--- config.mk ---
export PLATFORM = ihp-sg13g2
export DESIGN_NAME = fifo_sync_param
export DESIGN_NICKNAME = d
export VERILOG_FILES = /design/src/rtl/spi_pkg.sv /design/src/rtl/fifo_mem_2p.sv /design/src/rtl/fifo_sync_param.sv
export SDC_FILE = /design/constraint.sdc
export NUM_CORES = 1
export LEC_CHECK = 0
export BUFFER_PORTS_ARGS = -buffer_cell sg13g2_buf_2
export CAP_MARGIN = 5
export CELL_PAD_IN_SITES_DETAIL_PLACEMENT = 1
export CELL_PAD_IN_SITES_GLOBAL_PLACEMENT = 2
export CORE_UTILIZATION = 52
export CTS_CLUSTER_SIZE = 5
export DETAILED_ROUTE_END_ITERATION = 7
export PLACE_DENSITY_LB_ADDON = 0.25
export SYNTH_ARGS = -nofsm -noshare
export SYNTH_HDL_FRONTEND = slang
export SYNTH_SLANG_ARGS = --single-unit
--- constraint.sdc ---
create_clock -name clk -period 3.75 [get_ports clk]
set_input_delay 0.375 -clock clk [delete_from_list [all_inputs] [get_ports clk]]
set_output_delay 0.375 -clock clk [all_outputs]
set_load 0.02 [all_outputs]
--- src/rtl/spi_pkg.sv ---
// Shared constants and helpers for the SPI data-path blocks.
package spi_pkg;

    localparam int FIFO_WIDTH_DEF = 32'sd32;
    localparam int FIFO_DEPTH_DEF = 32'sd16;

    // Ceiling log2, usable in parameter and port-width expressions.
    function automatic int clog2(input int value);
        int result;
        int v;
        result = 32'sd0;
        v = value - 32'sd1;
        while (v > 32'sd0) begin
            result = result + 32'sd1;
            v = v >>> 1;
        end
        return result;
    endfunction

endpackage

--- src/rtl/fifo_mem_2p.sv ---
// Simple dual-port storage array: one write port, one registered read port.
module fifo_mem_2p
    import spi_pkg::*;
#(
    parameter int WIDTH  = FIFO_WIDTH_DEF,
    parameter int DEPTH  = FIFO_DEPTH_DEF,
    parameter int ADDR_W = clog2(DEPTH)
) (
    input  logic              clk,
    input  logic              wr_en,
    input  logic [ADDR_W-1:0] wr_addr,
    input  logic [WIDTH-1:0]  wr_data,
    input  logic              rd_en,
    input  logic [ADDR_W-1:0] rd_addr,
    output logic [WIDTH-1:0]  rd_data
);

    logic [WIDTH-1:0] mem_r [DEPTH];
    logic [WIDTH-1:0] rd_data_r;

    // Storage write port; contents are deliberately not reset.
    always_ff @(posedge clk) begin
        if (wr_en) begin
            mem_r[wr_addr] <= wr_data;
        end
    end

    // Synchronous read port: same-address write returns the old word.
    always_ff @(posedge clk) begin
        if (rd_en) begin
            rd_data_r <= mem_r[rd_addr];
        end
    end

    assign rd_data = rd_data_r;

endmodule

--- src/rtl/fifo_sync_param.sv ---
// Parametrised single-clock FIFO with occupancy, thresholds, error pulses and flush.
module fifo_sync_param
    import spi_pkg::*;
#(
    parameter int WIDTH    = FIFO_WIDTH_DEF,
    parameter int DEPTH    = FIFO_DEPTH_DEF,
    parameter int AF_LEVEL = DEPTH - 32'sd2,
    parameter int AE_LEVEL = 32'sd2
) (
    input  logic                   clk,
    input  logic                   reset_n,
    input  logic                   clear,
    input  logic                   wr_en,
    input  logic [WIDTH-1:0]       din,
    input  logic                   rd_en,
    output logic [WIDTH-1:0]       dout,
    output logic                   dout_valid,
    output logic                   full,
    output logic                   empty,
    output logic                   almost_full,
    output logic                   almost_empty,
    output logic [clog2(DEPTH):0]  count,
    output logic                   overflow,
    output logic                   underflow
);

    localparam int ADDR_W = clog2(DEPTH);
    localparam int PTR_W  = ADDR_W + 32'sd1;
    localparam logic [PTR_W-1:0] DEPTH_C = PTR_W'(DEPTH);
    localparam logic [PTR_W-1:0] AF_C    = PTR_W'(AF_LEVEL);
    localparam logic [PTR_W-1:0] AE_C    = PTR_W'(AE_LEVEL);
    localparam logic [PTR_W-1:0] ONE_C   = PTR_W'(1);

    if ((DEPTH < 32'sd2) || ((DEPTH & (DEPTH - 32'sd1)) != 32'sd0)) begin : g_bad_depth
        $error("fifo_sync_param: DEPTH must be a power of two >= 2");
    end
    if ((AE_LEVEL < 32'sd0) || (AE_LEVEL >= AF_LEVEL) || (AF_LEVEL > DEPTH)) begin : g_bad_levels
        $error("fifo_sync_param: need 0 <= AE_LEVEL < AF_LEVEL <= DEPTH");
    end

    logic [PTR_W-1:0] wr_ptr_r;
    logic [PTR_W-1:0] rd_ptr_r;
    logic             dout_valid_r;
    logic             overflow_r;
    logic             underflow_r;
    logic             dout_zero_r;
    logic [PTR_W-1:0] count_s;
    logic             empty_s;
    logic             full_s;
    logic             rd_ok_s;
    logic             wr_ok_s;
    logic             mem_wr_s;
    logic             mem_rd_s;
    logic [WIDTH-1:0] mem_rd_data_s;

    assign count_s = wr_ptr_r - rd_ptr_r;
    assign empty_s = (count_s == {PTR_W{1'b0}});
    assign full_s  = (count_s == DEPTH_C);

    // Acceptance: a read can make room for a write, never the reverse.
    always_comb begin
        rd_ok_s  = 1'b0;
        wr_ok_s  = 1'b0;
        mem_wr_s = 1'b0;
        mem_rd_s = 1'b0;
        if (rd_en && !empty_s) begin
            rd_ok_s = 1'b1;
        end else begin
            rd_ok_s = 1'b0;
        end
        if (wr_en && (!full_s || rd_ok_s)) begin
            wr_ok_s = 1'b1;
        end else begin
            wr_ok_s = 1'b0;
        end
        if (clear) begin
            mem_wr_s = 1'b0;
            mem_rd_s = 1'b0;
        end else begin
            mem_wr_s = wr_ok_s;
            mem_rd_s = rd_ok_s;
        end
    end

    // Pointers, read strobe and error pulses; flush overrides any request.
    always_ff @(posedge clk or negedge reset_n) begin
        if (!reset_n) begin
            wr_ptr_r     <= {PTR_W{1'b0}};
            rd_ptr_r     <= {PTR_W{1'b0}};
            dout_valid_r <= 1'b0;
            overflow_r   <= 1'b0;
            underflow_r  <= 1'b0;
        end else if (clear) begin
            wr_ptr_r     <= {PTR_W{1'b0}};
            rd_ptr_r     <= {PTR_W{1'b0}};
            dout_valid_r <= 1'b0;
            overflow_r   <= 1'b0;
            underflow_r  <= 1'b0;
        end else begin
            if (wr_ok_s) begin
                wr_ptr_r <= wr_ptr_r + ONE_C;
            end
            if (rd_ok_s) begin
                rd_ptr_r <= rd_ptr_r + ONE_C;
            end
            dout_valid_r <= rd_ok_s;
            overflow_r   <= wr_en & ~wr_ok_s;
            underflow_r  <= rd_en & empty_s;
        end
    end

    // The array has no reset, so dout is forced to zero until the first read lands.
    always_ff @(posedge clk or negedge reset_n) begin
        if (!reset_n) begin
            dout_zero_r <= 1'b1;
        end else if (mem_rd_s) begin
            dout_zero_r <= 1'b0;
        end else begin
            dout_zero_r <= dout_zero_r;
        end
    end

    fifo_mem_2p #(
        .WIDTH  (WIDTH),
        .DEPTH  (DEPTH),
        .ADDR_W (ADDR_W)
    ) u_mem (
        .clk     (clk),
        .wr_en   (mem_wr_s),
        .wr_addr (wr_ptr_r[ADDR_W-1:0]),
        .wr_data (din),
        .rd_en   (mem_rd_s),
        .rd_addr (rd_ptr_r[ADDR_W-1:0]),
        .rd_data (mem_rd_data_s)
    );

    assign dout         = dout_zero_r ? {WIDTH{1'b0}} : mem_rd_data_s;
    assign dout_valid   = dout_valid_r;
    assign overflow     = overflow_r;
    assign underflow    = underflow_r;
    assign count        = count_s;
    assign empty        = empty_s;
    assign full         = full_s;
    assign almost_full  = (count_s >= AF_C);
    assign almost_empty = (count_s <= AE_C);

endmodule

==> summary.md, run 1 <==
| Metric | Value |
|---|---|
| Synth cell count leaders | dfrbpq_1 (558), mux2_1 (539), mux4_1 (160), buf_1 (78), buf_8 (52) |
| Crit path from | rd_ptr_r[1] |
| Vias in the first global route | 16,514 |
| Drc violations | 0 |
| Mapped Cells | 1,601 |
| Cts bufs inserted | 129 |
| Final worst path period share | 0.7866 |
| Cell internal pwr | 15.14 mW |
| Largest net degree at the start of global routing | 17 |
| Setup WS pre-CTS | 0.8038 ns |
| Seq. cell area | 0.02734 mm² |
| Leakage | 2337 nW |
| PnR worst setup slack | 0.8003 ns |
| Final hold violation count | 0 |
| Core ar. | 0.09045 mm² |
| Row Count | 79 |
| Comb power frac | 0.107 |
| Sequential fraction of the synthesis area | 0.5708 |
| Multi-input gate area | 0.01735 mm² |
| Hold path startpoint | clear |
| Clk sinks | 558 |
| Slew Viols, Final | 0 |
| Finished Layout Cells | 2,379 |
| Initial DRT Pass Iterations | 4 |
| CTS max path bufs | 3 |
| Critical Path Start Type | flip-flop |
| Post-synthesis simple-gate area fraction | 0.02144 |
| Worst Hold Margin | 0.2157 ns |
| Power Density | 319.7 mW/mm² |
| WL final | 86.74 mm |
| Inserted tap cell count | 0 |
| Xor and xnor area share after synthesis | 0.005456 |
| Post-route ant nets | 0 |
| Skew final | 0.005662 ns |
| Port Buffers | 80 |
| Outcome | finished with violations |
| Reg power frac | 0.505 |
| Total grt overflow | 0 |
| Setup Viol. Count Final | 0 |
| Largest family of logic cells by synthesized area | multiplexers |
| Cell mode on critical path | buf_1 |
| Via count | 14,462 |
| Fmax | 339.0 MHz |
| P&R area growth vs syn | 18.80% |
| Vias per Instance | 6.079 |
| CP Class | reg2reg |
| Required time of the critical path | 3.97 ns |
| Worst hold stages | 2 |
| Top FF cell, synth | dfrbpq_1 |
| Post-DP HPWL | 62.46 mm |
| Layout cell share with drive strength beyond 1 | 0.1038 |
| Worst-Skew Late Latency | 0.35 ns |
| Antenna Diode Count | 0 |
| Mux contribution to synthesized area | 0.3336 |
| TritonCTS clock tree | built |
| Count leader, synth | dfrbpq_1 |
| Hold EP | rd_ptr_r[3] |
| CTS H-tree lvls | 4 |
| Worst-path clk slew | 0.02 ns |
| Clock share of power | 0.388 |
| Slowest CP cell | nand3_1 |
| Register-to-Register Path Depth | 9 |
| Minimum clock period | 2.950 ns |
| Compound-Gate Fraction of Synth Area | 0.001894 |
| # Post-CTS Setup Buffers | 0 |
| Switching Fraction | 0.1679 |
| Avg WL per Cell | 36.46 µm |
| Die Area | 0.1146 mm² |
| Number of gates resized after cts | 0 |
| Chip height | 338.5 µm |
| FF-to-FF End | u_mem.mem_r[10][11] |
| Syn. warnings | 1 |
| Reg-to-Reg Start | rd_ptr_r[1] |
| RSZ-0062 raised after global routing | false |
| GRT Total Usage | 0.09875 |
| Worst Path Arrival | 3.17 ns |
| CP cell instances | buf_1 > nor2b_1 > a21oi_2 > o21ai_1 > xnor2_1 > or2_1 > nand3_1 > buf_1 > mux2_1 |
| CP Max Fanout | 8 |
| Chip Width | 338.5 µm |
| Initial antenna violation count | 0 |
| I/O Pins | 81 |
| Post-synthesis area per instance | 29.91 µm² |
| CP endpoint kind | flip-flop |
| Maxcap violations | 0 |
| Rel. slew slack | 0.6126 |
| P_sw | 3.053 mW |
| Fillers | 4,753 |
| GPL Wtd Cong | 0.4689 |
| Starting Density | 0.5295 |
| Initial DRC count | 536 |
| Violated checks | max-fanout violations |
| Max-fanout violation count | 1 |
| Count of different cell masters after synthesis | 33 |
| Flop-to-flop setup slack | 0.80 ns |
| Nets | 2,417 |
| Hold buffers post-CTS | 0 |
| Placed Cells | 2,249 |
| Tot Pwr | 18.19 mW |
| Synth Cell Area | 0.04789 mm² |
| Top cells by area, synth | dfrbpq_1 (57%), mux2_1 (20%), mux4_1 (13%) |
| VDD IR max | 8.932 mV |
| Yosys reg bits | 558 |
| Slowest stage delay, CP | 0.82 ns |
| HP Class | in2reg |
| Global-route wire length before repair | 130.6 mm |
| Synth area leader | dfrbpq_1 |
| Synth top area share | 0.5708 |
| Fin Setup TNS | 0 ns |
| CTS root buf | buf_16 |
| Least-Margin Pin Slew | 0.9715 ns |
final cells by class:
class / instances / share of cell area
inverters: 7 / 0.0007335
multi-input cells: 842 / 0.3050
repair buffers: 298 / 0.04139
flip-flops and latches: 558 / 0.4805
tie cells: 544 / 0.06939
clock inverters: 1 / 0.0001276
clock buffers: 129 / 0.1028
critical path: cells and delay by family (launching register included):
family | cells | cell delay [ns]
XOR/XNOR | 1 | 0.27
AO/OA/AOI/OAI | 2 | 0.41
buffers and inverters | 2 | 0.56
multiplexers | 1 | 0.19
flip-flops | 1 | 0.23
AND/OR/NAND/NOR | 3 | 1.18
placed cells by master, fill, tap and decap left out, types with 2 or more instances in the layout:
master	instances
nand2b_1	6
nand3_1	15
and3_1	3
or2_1	2
nor3_2	4
xnor2_1	12
dfrbpq_1	558
and2_1	34
mux2_2	5
inv_1	5
buf_16	129
nand2_1	9
nor2b_1	5
nand4_1	7
xor2_1	6
inv_2	3
nor3_1	5
mux2_1	539
mux4_1	160
buf_1	195
nor2_1	17
o21ai_1	6
tiehi	544
buf_2	102
sequential cells by signal, indices dropped and copies added, names as in the netlist:
signal	flops
u_mem.mem_r	512
u_mem.rd_data	32
rd_ptr_r	5
wr_ptr_r	5
dout_valid	1
dout_zero_r	1
overflow	1
underflow	1
cells by family (layout without fill, tap and decap cells):
kind of cell | count (synthesis) | in the layout
buf+inv | 200 | 435
compound gates | 9 | 9
flops | 558 | 558
mux | 704 | 704
simple gates | 111 | 111
other cells | 1 | 544
xor+xnor | 18 | 18
through the flow:
stage	cell area (µm²)	utilization
3_5_place_dp	51040	0.5643
6_report	56890	0.6290
4_1_cts	56890	0.6290
3_3_place_gp	51040	0.5643
2_1_floorplan	51830	-
5_1_grt	56890	0.6290
worst max-delay path by stage:
| stage | to | cells after the start |
|---|---|---|
| 3_5_place_dp | u_mem.mem_r[10][11] | 9 |
| 5_1_grt | u_mem.mem_r[10][11] | 9 |
| 2_1_floorplan | full | 8 |
| 6_report | u_mem.mem_r[10][11] | 9 |
| 3_3_place_gp | u_mem.mem_r[14][6] | 9 |
| 4_1_cts | u_mem.mem_r[10][11] | 9 |
power by group through the flow:
stage          combinational (mW)  clock [mW]  sequential (mW)
3_3_place_gp                 1.92           0             9.23
3_5_place_dp                 1.95           0             9.25
2_1_floorplan                1.62           0             9.12
6_report                     1.95        7.05             9.19
5_1_grt                      2.08        7.33             9.23
4_1_cts                      1.96        7.09             9.19
per-layer routing:
| layer | part of all wire | routed length (µm) | GRT usage | up-vias |
|---|---|---|---|---|
| Metal5 | 0.00038 | 33 | 0 | - |
| Metal4 | 0.0090 | 783 | 0.001100 | 4 |
| Metal3 | 0.44 | 38460 | 0.1604 | 93 |
| Metal2 | 0.55 | 47460 | 0.2411 | 6848 |
| Metal1 | - | - | - | 7517 |
No activity file was read; power rests on OpenSTA's default activity.
==> run 2, diff against run 1 <==
--- a/config.mk
+++ b/config.mk
@@ -9,7 +9,7 @@
 export CAP_MARGIN = 5
 export CELL_PAD_IN_SITES_DETAIL_PLACEMENT = 1
 export CELL_PAD_IN_SITES_GLOBAL_PLACEMENT = 2
-export CORE_UTILIZATION = 52
+export CORE_UTILIZATION = 49
 export CTS_CLUSTER_SIZE = 5
 export DETAILED_ROUTE_END_ITERATION = 7
 export PLACE_DENSITY_LB_ADDON = 0.25
==> constraint.sdc (replaced) <==
create_clock -name clk -period 3.05 [get_ports clk]
set_input_delay 0.305 -clock clk [delete_from_list [all_inputs] [get_ports clk]]
set_output_delay 0.305 -clock clk [all_outputs]
set_load 0.02 [all_outputs]
==> run 2 against run 1 <==
Critical path type unchanged. Largest cell class unchanged. Sequential share of layout area is essentially flat. Hold slack worse by 0.061 ns. Global-route usage decreased by 0.32 points. Sequential cell count stayed put. Critical path depth increased by 1. The run still ends with max-fanout violations unresolved. Critical endpoint is now u_mem.mem_r[4][20]. Clock power up 23%. First-iteration DRC count is 13% lower. Via count fell by 0.89%. Clock skew grew 0.0031 ns. Wire length is 1.7% higher.
==> summary.md, run 2 (synthesized netlist as in run 1, its figures left out) <==
| Metric | Value |
|---|---|
| Outcome | finished with violations |
| Violated checks | max-fanout violations |
| Vias in the first global route | 16,428 |
| Post-DP HPWL | 63.44 mm |
| CP Max Fanout | 8 |
| Worst Path Arrival | 3.01 ns |
| Fin util | 0.5886 |
| Largest net degree at the start of global routing | 17 |
| Reg-to-Reg Start | rd_ptr_r[1] |
| Antenna Diode Count | 0 |
| Max-fanout violation count | 1 |
| Nets | 2,420 |
| Vias per Instance | 6.018 |
| Placed Cells | 2,252 |
| Tot Pwr | 22.38 mW |
| Clk sinks | 558 |
| Inserted tap cell count | 0 |
| CP Class | reg2reg |
| Global-route wire length before repair | 131.6 mm |
| CTS H-tree lvls | 4 |
| Commonest non-fill, non-tap cells in the layout | dfrbpq_1 (558), tiehi (544), mux2_1 (539) |
| Flop-to-flop setup slack | 0.26 ns |
| FF-to-FF End | u_mem.mem_r[4][20] |
| Chip Width | 347.6 µm |
| Rel. slew slack | 0.6262 |
| CTS max path bufs | 3 |
| Finished Layout Cells | 2,382 |
| Total grt overflow | 0 |
| Final worst path period share | 0.9143 |
| Port Buffers | 80 |
| Worst Hold Margin | 0.1546 ns |
| GRT Total Usage | 0.09550 |
| Worst-path clk slew | 0.02 ns |
| PnR worst setup slack | 0.2613 ns |
| P&R area growth vs syn | 18.86% |
| WL final | 88.20 mm |
| Avg WL per Cell | 37.03 µm |
| Maxcap violations | 0 |
| Top reg by flops | u_mem.mem_r |
| Setup WS pre-CTS | 0.2698 ns |
| Core ar. | 0.09671 mm² |
| Power Density | 393.2 mW/mm² |
| TritonCTS clock tree | built |
| RSZ-0062 raised after global routing | false |
| Most common cell after layout, fill and taps aside | dfrbpq_1 |
| VDD IR max | 6.262 mV |
| Max FFs per register | 512 |
| Skew final | 0.008741 ns |
| Fin Setup TNS | 0 ns |
| Post-route ant nets | 0 |
| Critical Path Start Type | flip-flop |
| Hold buffers post-CTS | 0 |
| CTS root buf | buf_16 |
| Layout cell share with drive strength beyond 1 | 0.09866 |
| Chip height | 347.6 µm |
| Final hold violation count | 0 |
| # Post-CTS Setup Buffers | 0 |
| Setup Viol. Count Final | 0 |
| Die Area | 0.1208 mm² |
| Row Count | 82 |
| Initial DRC count | 464 |
| Setup crit end | u_mem.mem_r[4][20] |
| Initial DRT Pass Iterations | 4 |
| Via count | 14,334 |
| I/O Pins | 81 |
| CP endpoint kind | flip-flop |
| Number of gates resized after cts | 0 |
| Minimum clock period | 2.789 ns |
| Initial antenna violation count | 0 |
| Post-DP Area | 0.05106 mm² |
| Starting Density | 0.4952 |
| Worst-Skew Late Latency | 0.35 ns |
| Least-Margin Pin Slew | 0.9373 ns |
| Required time of the critical path | 3.28 ns |
| Cell area after layout | 0.05692 mm² |
| Leakage | 2725 nW |
| Drc violations | 0 |
| HP Class | in2reg |
| Slew Viols, Final | 0 |
| GPL Wtd Cong | 0.4535 |
| Fmax | 358.6 MHz |
| Cts bufs inserted | 129 |
| Crit path from | rd_ptr_r[1] |
| Register-to-Register Path Depth | 10 |
-- run 2: changes by cell type in the layout (fill, tap and decap cells not counted), sizes merged --
cell	delta
buf	+3
-- run 2: layout make-up --
| cell class | instances | area, µm² |
|---|---|---|
| fillers | 5241 | 39790 |
| flip-flops and latches | 558 | 27340 |
| multi-input cells | 842 | 17350 |
| clock buffers | 129 | 5851 |
| tie cells | 544 | 3948 |
| repair buffers | 301 | 2380 |
| inverters | 7 | 41.73 |
| clock inverters | 1 | 7.258 |
-- run 2: worst min path at each step --
stage	to	from	cells past startpoint	slack [ns]
4_1_cts	u_mem.mem_r[7][25]	din[25]	2	0.09
5_1_grt	u_mem.mem_r[7][25]	din[25]	2	0.09
6_report	rd_ptr_r[1]	clear	2	0.15
2_1_floorplan	u_mem.rd_data[10]	u_mem.rd_data[10]	1	0.30
3_5_place_dp	u_mem.mem_r[8][1]	u_mem.mem_r[8][1]	1	0.31
3_3_place_gp	u_mem.rd_data[26]	u_mem.rd_data[26]	1	0.31
-- run 2: worst max-delay path, stage by stage, from the launching register on --
cell and delay, ns:
dfrbpq_1 0.21, buf_1 0.19, nand2b_1 0.12, a21oi_2 0.11, o21ai_1 0.11, buf_1 0.15, and2_1 0.10, o21ai_1 0.32
nand3_1 0.83, buf_1 0.35, mux2_1 0.19
-- run 2: where the power goes --
group	internal (mW)	switching (mW)
registers	11.0	0.304
clock network	6.12	2.57
logic	1.51	0.898
total	18.6	3.77
-- run 2: per-layer routing --
metal	GRT usage	wire, µm
Metal5	0	0
Metal4	0.0001045	463
Metal3	0.1563	39610
Metal2	0.2325	48120
==> run 3, diff against run 2 <==
==> constraint.sdc (replaced) <==
create_clock -name clk -period 2.85 [get_ports clk]
set_input_delay 0.285 -clock clk [delete_from_list [all_inputs] [get_ports clk]]
set_output_delay 0.285 -clock clk [all_outputs]
set_load 0.02 [all_outputs]
==> run 3 against run 2 <==
Power is 6.9% higher. Worst setup slack better by 0.038 ns. Sequential power up 7%. The run still ends with max-fanout violations unresolved. Via count grew 1.0%.
==> summary.md, run 3 (synthesized netlist as in run 1, its figures left out) <==
| Metric | Value |
|---|---|
| Outcome | finished with violations |
| Violated checks | max-fanout violations |
| Most common cell after layout, fill and taps aside | dfrbpq_1 |
| Worst Path Arrival | 2.77 ns |
| Fmax | 392.1 MHz |
| Vias per Instance | 6.043 |
| CTS H-tree lvls | 4 |
| Drc violations | 0 |
| Crit. path cell count | 9 |
| Inserted tap cell count | 0 |
| RSZ-0062 raised after global routing | false |
| VDD IR max | 5.106 mV |
| Final worst path period share | 0.8949 |
| Cts bufs inserted | 129 |
| Post-route ant nets | 0 |
| Register-to-Register Path Depth | 9 |
| CTS root buf | buf_16 |
| Switching Fraction | 0.1676 |
| Reg power frac | 0.504 |
| CTS max path bufs | 3 |
| CP endpoint kind | flip-flop |
| Initial DRT Pass Iterations | 4 |
| Clk sinks | 558 |
| Flop-to-flop setup slack | 0.30 ns |
| Slowest CP cell | nand3_1 |
| Die Area | 0.1208 mm² |
| Final hold violation count | 0 |
| CP cell instances | nand2b_2 > a21oi_2 > o21ai_1 > buf_1 > nor2_1 > o21ai_1 > nand3_1 > buf_2 > mux2_1 |
| Minimum clock period | 2.550 ns |
| TritonCTS clock tree | built |
| CP Class | reg2reg |
| Global-route wire length before repair | 132.4 mm |
| Commonest non-fill, non-tap cells in the layout | dfrbpq_1 (558), tiehi (544), mux2_1 (539) |
| Cell internal pwr | 19.92 mW |
| Max-fanout violation count | 1 |
| WL final | 87.65 mm |
| CP Max Fanout | 8 |
| Required time of the critical path | 3.07 ns |
| Fin Setup TNS | 0 ns |
| Metal4 wire length | 637 µm |
| Vias in the first global route | 16,458 |
| Avg WL per Cell | 36.58 µm |
| Least-Margin Pin Slew | 0.6883 ns |
| Worst-Skew Late Latency | 0.36 ns |
| Nets | 2,434 |
| Chip height | 347.6 µm |
| P_sw | 4.010 mW |
| GRT Total Usage | 0.09545 |
| Top delay family on crit path | simple AND/OR/NAND/NOR gates |
| Chip Width | 347.6 µm |
| Reg-to-Reg Start | wr_ptr_r[0] |
| Power Density | 418.9 mW/mm² |
| Cell mode on critical path | o21ai_1 |
| Rel. slew slack | 0.7255 |
| PnR worst setup slack | 0.2996 ns |
| Setup WS pre-CTS | 0.1683 ns |
| Metal2 WL | 47.76 mm |
| Worst-path clk slew | 0.02 ns |
| Critical Path Start Type | flip-flop |
| Top reg by flops | u_mem.mem_r |
| Via count | 14,480 |
| P&R area growth vs syn | 19.30% |
| Initial DRC count | 423 |
| Setup Viol. Count Final | 0 |
| Port Buffers | 80 |
| Buf+Inv Stages, Crit Path | 2 |
| Comb power frac | 0.108 |
| I/O Pins | 81 |
| Initial antenna violation count | 0 |
| Number of gates resized after cts | 0 |
| Maxcap violations | 0 |
| Largest net degree at the start of global routing | 17 |
| Post-DP HPWL | 62.99 mm |
| Max FFs per register | 512 |
| Skew final | 0.01712 ns |
| Clock share of power | 0.388 |
| Slowest stage delay, CP | 0.70 ns |
| Starting Density | 0.4952 |
| Crit path from | wr_ptr_r[0] |
| Row Count | 82 |
| HP Class | in2reg |
| Setup crit end | u_mem.mem_r[7][31] |
| GPL Wtd Cong | 0.4547 |
| Core ar. | 0.09671 mm² |
| FF-to-FF End | u_mem.mem_r[7][31] |
| Antenna Diode Count | 0 |
| WL Metal3 | 39.26 mm |
| Total grt overflow | 0 |
| Layout cell share with drive strength beyond 1 | 0.1073 |
| Fin util | 0.5908 |
| Leakage | 2711 nW |
| Slew Viols, Final | 0 |
## run 3: what timing repair did
action	CTS	global route
setup buffers	0	9
hold buffers	0	0
endpoints found under the setup margin	0	50
## run 3: final cells by class
cell class | count | area [µm²]
fillers | 5235 | 39580
inverters | 7 | 41.73
multi-input cells | 842 | 17350
clock buffers | 129 | 5851
clock inverters | 1 | 7.258
tie cells | 544 | 3948
flip-flops and latches | 558 | 27340
repair buffers | 315 | 2593
## run 3: routing by layer
layer   GRT usage  vias to the layer above  part of all wire
Metal3     0.1557                       77              0.45
Metal2     0.2329                     6833              0.54
Metal5          0                        -                 0
Metal1          -                     7570                 -
Metal4  0.0002091                        0            0.0073
## run 3: power by group through the flow
stage          clock network (mW)  registers [mW]  logic, mW
3_5_place_dp                    0            12.2       2.58
5_1_grt                      9.66            12.1       2.76
6_report                     9.29            12.1       2.58
2_1_floorplan                   0            12.0       2.13
4_1_cts                      9.35            12.1       2.60
3_3_place_gp                    0            12.1       2.55
## run 3: how the worst min path moves through the flow
stage          depth (start not counted)  slack [ns]                  to               start
2_1_floorplan                          1        0.30   u_mem.rd_data[10]   u_mem.rd_data[10]
3_3_place_gp                           1        0.31    u_mem.rd_data[4]    u_mem.rd_data[4]
3_5_place_dp                           1        0.31  u_mem.mem_r[1][29]  u_mem.mem_r[1][29]
4_1_cts                                2        0.05         wr_ptr_r[4]               clear
5_1_grt                                2        0.03         wr_ptr_r[4]               clear
6_report                               2        0.12         wr_ptr_r[4]               clear
## run 3: metrics by stage
| step | total power, mW | std cells | instance area (µm²) | hold WS [ns] |
|---|---|---|---|---|
| final | 23.93 | 2396 | 57130 | 0.1174 |
| after global routing | 24.57 | 2396 | 57130 | 0.02873 |
| after CTS | 24.03 | 2387 | 57020 | 0.05204 |
| after detailed placement | 14.73 | 2257 | 51160 | 0.3094 |
| after global placement | 14.69 | 2257 | 51160 | 0.3072 |
| after floorplan | 14.13 | 2144 | 51830 | 0.2977 |
